**config.mk**
```make
export PLATFORM = ihp-sg13g2
export DESIGN_NAME = hex_inv_bist
export DESIGN_NICKNAME = d
export VERILOG_FILES = /design/src/rtl/hex_inv_pkg.sv /design/src/rtl/hex_inv_bist_settle_timer.sv /design/src/rtl/hex_inv_bist.sv
export SDC_FILE = /design/constraint.sdc
export NUM_CORES = 1
export LEC_CHECK = 0
export ABC_CLOCK_PERIOD_IN_PS = 3100
export BUFFER_PORTS_ARGS = -buffer_cell sg13g2_buf_2
export CAP_MARGIN = 30
export CORE_MARGIN = 20
export CORE_UTILIZATION = 45
export CTS_CLUSTER_DIAMETER = 120
export CTS_CLUSTER_SIZE = 5
export DETAILED_ROUTE_END_ITERATION = 6
export MAX_ROUTING_LAYER = Metal4
export PLACE_DENSITY = 0.68
export SYNTH_ARGS = -nofsm -noshare
export SYNTH_HDL_FRONTEND = slang
export SYNTH_SLANG_ARGS = --single-unit
export TNS_END_PERCENT = 5
```
**constraint.sdc**
```tcl
create_clock -name clk -period 3.1 [get_ports clk]
set_input_delay 0.62 -clock clk [delete_from_list [all_inputs] [get_ports clk]]
set_output_delay 0.62 -clock clk [all_outputs]
set_load 0.01 [all_outputs]
```
**src/rtl/hex_inv_pkg.sv**
```systemverilog
// Shared types, sizes and the stimulus pattern table for the hex-inverter self-test.
// HEX_INV_BIST_WALK_EN appends six walking-one patterns and widens the pattern index.
package hex_inv_pkg;

  typedef enum logic [2:0] {
    IDLE,
    DRIVE,
    SETTLE,
    CHECK,
    DONE
  } state_t;

  localparam int GATES    = 6;
  localparam int NUM_BASE = 4;
  localparam int NUM_WALK = 6;

`ifdef HEX_INV_BIST_WALK_EN
  localparam int NUM_PAT = NUM_BASE + NUM_WALK;
`else
  localparam int NUM_PAT = NUM_BASE;
`endif

  localparam int IDX_W = $clog2(NUM_PAT);

  // Stimulus for pattern slot idx; the expected gate response is its complement.
  function automatic logic [GATES-1:0] pattern_at(input logic [IDX_W-1:0] idx);
    case (idx)
      IDX_W'(0): return 6'h00;
      IDX_W'(1): return 6'h3F;
      IDX_W'(2): return 6'h15;
      IDX_W'(3): return 6'h2A;
`ifdef HEX_INV_BIST_WALK_EN
      IDX_W'(4): return 6'h01;
      IDX_W'(5): return 6'h02;
      IDX_W'(6): return 6'h04;
      IDX_W'(7): return 6'h08;
      IDX_W'(8): return 6'h10;
      IDX_W'(9): return 6'h20;
`endif
      default:   return '0;
    endcase
  endfunction

endpackage

```
**src/rtl/hex_inv_bist_settle_timer.sv**
```systemverilog
// Loadable down-counter with a zero flag that times the settle window of each pattern.
// Zero latency on the flag; holds at zero, load has priority over decrement.
// No flow control: the FSM owns load/dec strobes.
module bist_settle_timer #(
  parameter int W = 4
) (
  input  logic         clk,
  input  logic         rst,
  input  logic         load,
  input  logic [W-1:0] load_val,
  input  logic         dec,
  output logic         zero
);

  logic [W-1:0] cnt_q;

  always_ff @(posedge clk) begin
    if (rst) begin
      cnt_q <= '0;
    end else if (load) begin
      cnt_q <= load_val;
    end else if (dec && (cnt_q != '0)) begin
      cnt_q <= cnt_q - W'(1);
    end
  end

  assign zero = (cnt_q == '0);

endmodule

```
**src/rtl/hex_inv_bist.sv**
```systemverilog
// Built-in self-test for a hex inverter; optional walking-one patterns under HEX_INV_BIST_WALK_EN.
// Latency: run starts the cycle after start, busy for NUM_PAT*(SETTLE_CYCLES+2) cycles, then a done pulse.
// No backpressure: start is only sampled in IDLE, abort cancels a run at any busy cycle.
module hex_inv_bist
  import hex_inv_pkg::*;
#(
  parameter int SETTLE_CYCLES = 2
) (
  input  logic             clk,
  input  logic             rst,
  input  logic             start,
  input  logic             abort,
  output logic [GATES-1:0] drive_a,
  input  logic [GATES-1:0] sense_y,
  output logic             busy,
  output logic             done,
  output logic             pass,
  output logic [GATES-1:0] fail_mask
);

  // The timer is loaded with one less than the window so SETTLE lasts exactly SETTLE_CYCLES.
  localparam logic [3:0] SETTLE_LOAD = (SETTLE_CYCLES == 0) ? 4'd0 : 4'(SETTLE_CYCLES - 1);

  state_t           state_q, state_d;
  logic [IDX_W-1:0] idx_q;
  logic [GATES-1:0] mask_q;
  logic             pass_q;
  logic             tmr_load, tmr_dec, tmr_zero;
  logic             last_pat;
  logic [GATES-1:0] cur_pat;
  logic [GATES-1:0] mask_next;

  assign last_pat  = (idx_q == IDX_W'(NUM_PAT - 1));
  assign cur_pat   = pattern_at(idx_q);
  assign mask_next = mask_q | (sense_y ^ ~cur_pat);

  bist_settle_timer #(.W(4)) u_settle (
    .clk      (clk),
    .rst      (rst),
    .load     (tmr_load),
    .load_val (SETTLE_LOAD),
    .dec      (tmr_dec),
    .zero     (tmr_zero)
  );

  always_ff @(posedge clk) begin
    if (rst) state_q <= IDLE;
    else     state_q <= state_d;
  end

  always_comb begin
    state_d  = state_q;
    drive_a  = '0;
    busy     = 1'b0;
    done     = 1'b0;
    tmr_load = 1'b0;
    tmr_dec  = 1'b0;
    case (state_q)
      IDLE: begin
        if (start && !abort) state_d = DRIVE;
      end
      DRIVE: begin
        busy     = 1'b1;
        drive_a  = cur_pat;
        tmr_load = 1'b1;
        if (abort)                   state_d = IDLE;
        else if (SETTLE_CYCLES == 0) state_d = CHECK;
        else                         state_d = SETTLE;
      end
      SETTLE: begin
        busy    = 1'b1;
        drive_a = cur_pat;
        if (abort)         state_d = IDLE;
        else if (tmr_zero) state_d = CHECK;
        else               tmr_dec = 1'b1;
      end
      CHECK: begin
        busy    = 1'b1;
        drive_a = cur_pat;
        if (abort)         state_d = IDLE;
        else if (last_pat) state_d = DONE;
        else               state_d = DRIVE;
      end
      DONE: begin
        done    = 1'b1;
        state_d = IDLE;
      end
      default: state_d = IDLE;
    endcase
  end

  // Pass is resolved on the final CHECK edge so it is already valid during the DONE pulse.
  always_ff @(posedge clk) begin
    if (rst) begin
      idx_q  <= '0;
      mask_q <= '0;
      pass_q <= 1'b0;
    end else begin
      case (state_q)
        IDLE: begin
          if (start && !abort) begin
            idx_q  <= '0;
            mask_q <= '0;
            pass_q <= 1'b0;
          end
        end
        DRIVE, SETTLE: begin
          if (abort) pass_q <= 1'b0;
        end
        CHECK: begin
          if (abort) begin
            pass_q <= 1'b0;
          end else begin
            mask_q <= mask_next;
            if (last_pat) pass_q <= (mask_next == '0);
            else          idx_q  <= idx_q + IDX_W'(1);
          end
        end
        default: ;
      endcase
    end
  end

  assign pass      = pass_q;
  assign fail_mask = mask_q;

endmodule

```
==> impl_metrics.toml, run 1 <==
[timing]
tightest_slew_ns = 0.285
drv_fanout = 0
slew_viol_final = 0
clock_skew_ns = 0.00653
min_period_over_period = 0.524
final.setup.tns_ns = 0
hold_violations = 0
fmax_ghz = 0.615
setup_ws_ns = 1.47
rsz0062_at_grt = "false"
setup_viol = 0
slew_headroom = 0.886
period_minus_slack_ns = 1.63

[drt]
wl_per_cell_um = 20.2
viasPerCell = 5.36
routed-via-count = 852
drt_iter0_drc = 57
drt-metal2-wl_um = 1750
antenna_left = 0
first_pass_iters = 4
wl_metal4_um = 17
dr_wl_metal3_um = 1440
drc_errors = 0
drt-total-wl_um = 3210

[floorplanning]
boundaryPins = 25
die_w_um = 103
fp.coreArea_mm2 = 0.00380
rows = 16
dieArea_mm2 = 0.0107
start_util = 0.474
num_tap_cells = 0
fp.dieH_um = 103

[cts]
cts_resized = 0
numClockSinks = 16
cts_inserted_buffers = 5
tritoncts = "done"
clockBufferDepth = 2
insertion_delay_ns = 0.18
cts.clk_slew.worst_paths_ns = 0.05
cts_setup_buffers = 0
htree_num_levels = 2
root_buffer = "buf_2"
cts_hold_buf = 0

[layout]
n_antenna_cell = 0
nets = 171
drive_gt1_frac = 0.208
finish.utilization = 0.553
area_growth_pct = 16.7

[setup_path]
crit_chain = "xnor2_1 -> nor3_1 -> buf_2"
worstSetupStartpointType = "flip-flop"
regToRegSetupSlack_ns = 1.99
arrival_ns = 1.01
crit_type = "flip-flop to primary output"
end_kind = "primary output"
cp_slowest_cell = "dfrbpq_1"
r2r_start = "idx_q[0]"
critPathRequiredTime_ns = 2.48
worstReg2RegEnd = "pass"
slowest_delay_ns = 0.25
critPathBufInv = 1
rr_worst_depth = 4
path_delay_family = "flip-flops"
path_max_fanout = 7

[pwr]
powerDensity_mw_per_mm2 = 182
clkPwrFrac = 0.194
netSwitchingPower_mw = 0.0590
pwr-share-seq = 0.736
swShare = 0.154
leakage_nw = 112
total_power_mw = 0.382
p_int_mw = 0.323
p_comb_frac = 0.070
peakVddDrop_mv = 1.50

[grt]
grt-ovfl-total = 0
grt_pass1_vias = 900
antenna_found_initial = 0
grt_pass1_wl_um = 5160
grt_use_total = 0.0604
grt_max_degree = 9

[place]
dp_hpwl_um = 2690
dp_worst_setup_slack_ns = 1.66
place_congestion = 0.646
port_buffers = 24

[logic_synthesis]
synth_area_mm2 = 0.00180
syn_inst = 119
ys_seq_elements = 16
ys_types = 29
synth_seq_area_share = 0.435
avgSynthCellArea_um2 = 15.2
ys_warn_count = 1

[worst_hold_path]
holdPathEnd = "pass"
hold_start = "pass"
hold_path_class = "flip-flop to flip-flop"
hold_depth = 2

[status]
status = "completed"

[run]
cap_violations = 0
==> placed cells by master, fill, tap and decap left out, types with 2 or more instances in the layout <==
cell type   n
a21oi_1     8
tiehi      16
buf_2      29
and2_1      5
nor2_1     17
mux2_1      2
or3_1       2
a21o_1      2
buf_1       4
inv_1       5
xor2_1      4
a22oi_1     7
xnor2_1     3
nand2_1     7
nor3_1      4
nand3_1     2
dfrbpq_1   16
nand2b_1    4
nor4_1      2
or2_1       2
o21ai_1     6
nor2b_1     7
==> layer usage <==
metal / up-vias / GRT usage / part of all wire
Metal1: 477 / - / -
Metal2: 369 / 0.111 / 0.55
Metal3: 6 / 0.0675 / 0.45
Metal4: 0 / 0 / 0.0053
Metal5: - / - / 0
==> area by class of cell <==
type / instances / area [um2]
tie cells: 16 / 116
fillers: 234 / 1700
clock buffers: 5 / 45.4
repair buffers: 28 / 247
flip-flops and latches: 16 / 784
inverters: 5 / 27.2
multi-input cells: 89 / 885
==> per-stage QoR <==
step | area [um2] | instances | hold WS (ns)
final | 2100 | 159 | 0.300
after global routing | 2100 | 159 | 0.325
after CTS | 2100 | 159 | 0.305
after detailed placement | 2060 | 154 | 0.291
after global placement | 2060 | 154 | 0.284
after floorplan | 1910 | 134 | 0.297
==> synth_stat cells, drive strengths merged <==
cell type,number,area share
nor2b,7,0.035
or2,2,0.010
inv,5,0.015
or4,1,0.0080
xor2,4,0.032
buf,8,0.055
a22oi,7,0.042
nand3,2,0.010
nor4,3,0.024
nor3,5,0.029
or3,2,0.014
dfrbpq,16,0.43
a21oi,8,0.040
and2,5,0.025
xnor2,3,0.024
o21ai,6,0.030
mux2,2,0.020
a21o,2,0.014
tiehi,1,0.0040
nand2b,4,0.020
nor2,18,0.074
and4,1,0.0091
nand2,7,0.028
==> sequential cells by signal (all words and copies together) (netlist names) <==
signal and flops:
fail_mask 6, u_settle.cnt_q 4, state_q 3, idx_q 2, pass 1
==> power groups by stage <==
stage | logic [mW] | registers [mW] | clock network (mW)
global placement | 0.0262 | 0.285 | 0
global route | 0.0301 | 0.281 | 0.0860
floorplan | 0.0180 | 0.285 | 0
CTS | 0.0266 | 0.281 | 0.0779
detailed placement | 0.0264 | 0.285 | 0
finish | 0.0269 | 0.281 | 0.0742
==> worst min-delay path, stage by stage, from the launching register on <==
cell	delay (ns)
dfrbpq_1	0.19
nand2_1	0.04
o21ai_1	0.05
==> logic make-up after synthesis <==
kind of cell / synth area share
other cells: 0.00402
compound gates: 0.127
mux: 0.0201
xor+xnor: 0.0563
flops: 0.435
buf+inv: 0.0704
simple gates: 0.288
==> how the worst max path moves through the flow <==
| stage | startpoint | endpoint | slack [ns] | cells after the start |
|---|---|---|---|---|
| 6_report | idx_q[0] | drive_a[2] | 1.47 | 3 |
| 5_1_grt | idx_q[1] | drive_a[2] | 1.35 | 3 |
| 4_1_cts | idx_q[0] | drive_a[2] | 1.46 | 3 |
| 3_5_place_dp | idx_q[1] | drive_a[2] | 1.66 | 3 |
| 3_3_place_gp | abort | fail_mask[0] | 1.73 | 5 |
| 2_1_floorplan | idx_q[1] | drive_a[2] | 1.74 | 3 |
Note: power is estimated with default switching activity, not from simulation.
==> inputs of run 2 (changes only) <==
--- a/config.mk
+++ b/config.mk
@@ -5,7 +5,7 @@
 export SDC_FILE = /design/constraint.sdc
 export NUM_CORES = 1
 export LEC_CHECK = 0
-export ABC_CLOCK_PERIOD_IN_PS = 3100
+export ABC_CLOCK_PERIOD_IN_PS = 1500
 export BUFFER_PORTS_ARGS = -buffer_cell sg13g2_buf_2
 export CAP_MARGIN = 30
 export CORE_MARGIN = 20
==> constraint.sdc (replaced) <==
create_clock -name clk -period 1.5 [get_ports clk]
set_input_delay 0.3 -clock clk [delete_from_list [all_inputs] [get_ports clk]]
set_output_delay 0.3 -clock clk [all_outputs]
set_load 0.01 [all_outputs]
==> run 2 against run 1 <==
  * Count of clock-buffer cells in the layout stayed put
  * Sequential share of layout area stayed put
  * Combinational power is 110% higher
  * Critical endpoint is now drive_a[0]
  * Highest routed layer unchanged
==> impl_metrics.toml, run 2 (synthesized netlist as in run 1, its figures left out) <==
[status]
status = "completed"

[timing]
hold_violations = 0
tightest_slew_ns = 0.296
clock_skew_ns = 0.00820
drv_fanout = 0
slew_viol_final = 0
min_period_over_period = 0.868
setup_ws_ns = 0.198
period_minus_slack_ns = 1.30
slew_headroom = 0.882
final.setup.tns_ns = 0
fmax_ghz = 0.768
setup_viol = 0
rsz0062_at_grt = "false"

[cts]
cts_setup_buffers = 0
cts_inserted_buffers = 5
cts_resized = 0
cts.clk_slew.worst_paths_ns = 0.05
numClockSinks = 16
tritoncts = "done"
clockBufferDepth = 2
cts_hold_buf = 0
insertion_delay_ns = 0.19
htree_num_levels = 2
root_buffer = "buf_2"

[drt]
first_pass_iters = 4
wl_per_cell_um = 21.4
drc_errors = 0
routed-via-count = 923
drt-total-wl_um = 3410
drt-metal2-wl_um = 1710
drt_iter0_drc = 52
wl_metal4_um = 153
antenna_left = 0
viasPerCell = 5.81
dr_wl_metal3_um = 1540

[place]
dp_cells = 154
dp_worst_setup_slack_ns = 0.405
place_congestion = 0.653
dp_hpwl_um = 2700
port_buffers = 24

[pwr]
leakage_nw = 114
peakVddDrop_mv = 2.93
powerDensity_mw_per_mm2 = 379
netSwitchingPower_mw = 0.131
pwr-share-seq = 0.728
clkPwrFrac = 0.202
p_int_mw = 0.668
swShare = 0.164
p_comb_frac = 0.070

[layout]
fin_cells = 159
largest_reg_flops = 6
area_growth_pct = 16.7
n_antenna_cell = 0
nets = 171
ff_latch_area_um2 = 784
fillCellCount = 224
drive_gt1_frac = 0.208
final_cell_mix = "buf_2 (29), nor2_1 (17), dfrbpq_1 (16), tiehi (16), a21oi_1 (8)"
multi_input_area_um2 = 885
final_common_cell = "buf_2"

[grt]
metal3_usage = 0.0730
use_metal2 = 0.119
grt_use_total = 0.0652
antenna_found_initial = 0
grt_pass1_wl_um = 5350
grt_max_degree = 9
grt-ovfl-total = 0
grt_busiest_layer = "Metal2"
metal4_usage = 0.000916
grt_pass1_vias = 898

[setup_path]
arrival_ns = 1.00
worstReg2RegEnd = "pass"
critPathBufInv = 1
cp_slowest_cell = "dfrbpq_1"
crit_chain = "xnor2_1 -> nor3_1 -> buf_2"
rr_worst_depth = 4
path_max_fanout = 7
slowest_delay_ns = 0.26
end_kind = "primary output"
worstSetupStartpointType = "flip-flop"
critPathRequiredTime_ns = 1.20
crit_type = "flip-flop to primary output"
regToRegSetupSlack_ns = 0.37
r2r_start = "idx_q[0]"
path_delay_family = "flip-flops"

[floorplanning]
num_tap_cells = 0
start_util = 0.474
boundaryPins = 25
fp.dieH_um = 103
die_w_um = 103
rows = 16
dieArea_mm2 = 0.0107
fp.coreArea_mm2 = 0.00380

[worst_hold_path]
holdPathEnd = "fail_mask[2]"
hold_start = "rst"
hold_depth = 2
hold_path_class = "input pin to flip-flop"

[run]
cap_violations = 0
-- run 2: area by class of cell --
class / count / area share
inverters: 5 / 0.0129
tie cells: 16 / 0.0552
repair buffers: 28 / 0.117
clock buffers: 5 / 0.0216
multi-input cells: 89 / 0.421
flip-flops and latches: 16 / 0.372
-- run 2: through the flow --
| step | utilization | hold slack, ns | cell area, um2 | power, mW |
|---|---|---|---|---|
| 2_1_floorplan | - | 0.297 | 1910 | 0.626 |
| 3_3_place_gp | 0.542 | 0.288 | 2060 | 0.644 |
| 3_5_place_dp | 0.542 | 0.294 | 2060 | 0.645 |
| 4_1_cts | 0.553 | 0.296 | 2100 | 0.803 |
| 5_1_grt | 0.553 | 0.286 | 2100 | 0.827 |
| 6_report | 0.553 | 0.292 | 2100 | 0.798 |
-- run 2: worst max path at each step --
stage | start | end | depth (start not counted)
after CTS | idx_q[0] | drive_a[0] | 3
after floorplan | idx_q[1] | drive_a[2] | 3
after global routing | idx_q[0] | drive_a[0] | 3
final | idx_q[0] | drive_a[0] | 3
after global placement | idx_q[0] | pass | 4
after detailed placement | idx_q[0] | pass | 4
-- run 2: worst reg2reg max path: cells and delay by family (launching register included) --
kind / cells / stage delay [ns]
multiplexers: 1 / 0.23
XOR/XNOR: 1 / 0.29
AO/OA/AOI/OAI: 1 / 0.04
flip-flops: 1 / 0.26
AND/OR/NAND/NOR: 1 / 0.20
-- run 2: per-layer routing --
metal,part of all wire,up-vias
Metal1,-,478
Metal2,0.50,410
Metal3,0.45,35
Metal4,0.045,0
Metal5,0,-
-- run 2: power by group through the flow --
stage	Combinational, mW	Sequential, mW	Clock (mW)
2_1_floorplan	0.0372	0.588	0
3_3_place_gp	0.0538	0.590	0
3_5_place_dp	0.0548	0.590	0
4_1_cts	0.0556	0.581	0.167
5_1_grt	0.0625	0.580	0.185
6_report	0.0562	0.581	0.161
==> inputs of run 3 (changes only) <==
--- a/config.mk
+++ b/config.mk
@@ -13,6 +13,7 @@
 export CTS_CLUSTER_DIAMETER = 120
 export CTS_CLUSTER_SIZE = 5
 export DETAILED_ROUTE_END_ITERATION = 6
+export GPL_TIMING_DRIVEN = 0
 export MAX_ROUTING_LAYER = Metal4
 export PLACE_DENSITY = 0.68
 export SYNTH_ARGS = -nofsm -noshare
==> run 3 against run 2 <==
  * Non-clock buffer count rose by 8
  * Critical path depth rose by 4
  * Clock skew fell by 0.0022 ns
  * Clock power barely moved
  * Sequential power barely moved
  * Combinational power rose by 6.0%
  * Final cell count rose by 5.0%
  * Highest routed layer unchanged
==> impl_metrics.toml, run 3 (synthesized netlist as in run 1, its figures left out) <==
[layout]
drive_gt1_frac = 0.222
finish.utilization = 0.580
nets = 179
fin_area_mm2 = 0.00220
area_growth_pct = 22.2
final_common_cell = "buf_2"
final_cell_mix = "buf_2 (30), nor2_1 (17), dfrbpq_1 (16), tiehi (16)"
largest_reg_flops = 6
n_antenna_cell = 0

[floorplanning]
boundaryPins = 25
start_util = 0.474
num_tap_cells = 0
dieArea_mm2 = 0.0107
fp.dieH_um = 103
rows = 16
die_w_um = 103
fp.coreArea_mm2 = 0.00380

[setup_path]
path_max_fanout = 8
end_kind = "primary output"
crit_path_end = "drive_a[3]"
worstReg2RegEnd = "u_settle.cnt_q[2]"
arrival_ns = 1.10
worstSetupStartpointType = "flip-flop"
rr_worst_depth = 6
critPathRequiredTime_ns = 1.20
r2r_start = "state_q[2]"
regToRegSetupSlack_ns = 0.37
crit_type = "flip-flop to primary output"
crit_path_start = "state_q[1]"

[drt]
first_pass_iters = 4
drt_iter0_drc = 50
wl_metal4_um = 70
drt-metal2-wl_um = 1770
viasPerCell = 5.41
wl_per_cell_um = 20.0
antenna_left = 0
drc_errors = 0
dr_wl_metal3_um = 1500
drt-total-wl_um = 3340
routed-via-count = 904

[cts]
cts_setup_buffers = 0
root_buffer = "buf_2"
cts_resized = 0
numClockSinks = 16
clockBufferDepth = 2
cts.clk_slew.worst_paths_ns = 0.05
cts_inserted_buffers = 5
htree_num_levels = 2
cts_hold_buf = 0
tritoncts = "done"
insertion_delay_ns = 0.19

[run]
cap_violations = 0

[timing]
final.setup.tns_ns = 0
setup_viol = 0
min_period_over_period = 0.932
holdWs_ns = 0.279
rsz0062_at_grt = "false"
period_minus_slack_ns = 1.40
slew_viol_final = 0
clock_skew_ns = 0.00605
tightest_slew_ns = 0.277
hold_violations = 0
slew_headroom = 0.890
drv_fanout = 0
fmax_ghz = 0.716

[grt]
grt_max_degree = 9
grt_pass1_wl_um = 5280
grt-ovfl-total = 0
grt_use_total = 0.0650
antenna_found_initial = 0
grt_pass1_vias = 912

[worst_hold_path]
hold_path_class = "input pin to flip-flop"

[pwr]
powerDensity_mw_per_mm2 = 363
leakage_nw = 110
peakVddDrop_mv = 2.29
total_power_mw = 0.800

[status]
status = "completed"

[place]
dpl-instance-area_mm2 = 0.00216
place_congestion = 0.652
port_buffers = 24
dp_hpwl_um = 2750
-- run 3: changes by cell type in the layout (fill, tap and decap cells not counted) --
cell,previous run,this run
buf_4,0,1
buf_1,4,8
buf_8,0,2
buf_2,29,30
-- run 3: where the power goes --
group / switching, mW / internal (mW)
logic: 0.0336 / 0.0260
clock network: 0.0949 / 0.0659
registers: 0.00152 / 0.578
-- run 3: worst min-delay path by stage --
| stage | startpoint | end | slack, ns | cells after the start |
|---|---|---|---|---|
| global route | rst | fail_mask[2] | 0.26 | 2 |
| finish | rst | fail_mask[2] | 0.28 | 2 |
| global placement | pass | pass | 0.28 | 2 |
| detailed placement | pass | pass | 0.29 | 2 |
| floorplan | fail_mask[5] | fail_mask[5] | 0.30 | 2 |
| CTS | rst | fail_mask[2] | 0.28 | 2 |
-- run 3: worst max-delay path, stage by stage (launching register included) --
cell,delay [ns]
dfrbpq_1,0.18
buf_4,0.09
buf_1,0.17
nor2_2,0.11
nor2_1,0.09
and2_1,0.12
buf_1,0.07
buf_2,0.08
-- run 3: area by class of cell --
cell class,count,area (um2)
inverters,5,27.2
clock buffers,5,45.4
tie cells,16,116
repair buffers,28,247
plain buffers,8,99.8
multi-input cells,89,885
flip-flops and latches,16,784
fillers,221,1600
-- run 3: per-stage QoR --
| stage | setup WS, ns | cells |
|---|---|---|
| finish | 0.102 | 167 |
| floorplan | 0.456 | 134 |
| detailed placement | 0.331 | 162 |
| global route | 0.00471 | 167 |
| global placement | 0.400 | 158 |
| CTS | 0.0976 | 167 |
-- run 3: metal layers --
metal / global-route usage / vias to the layer above / part of all wire
Metal5: - / - / 0
Metal1: - / 494 / -
Metal4: 0 / 0 / 0.021
Metal3: 0.0726 / 12 / 0.45
Metal2: 0.120 / 398 / 0.53
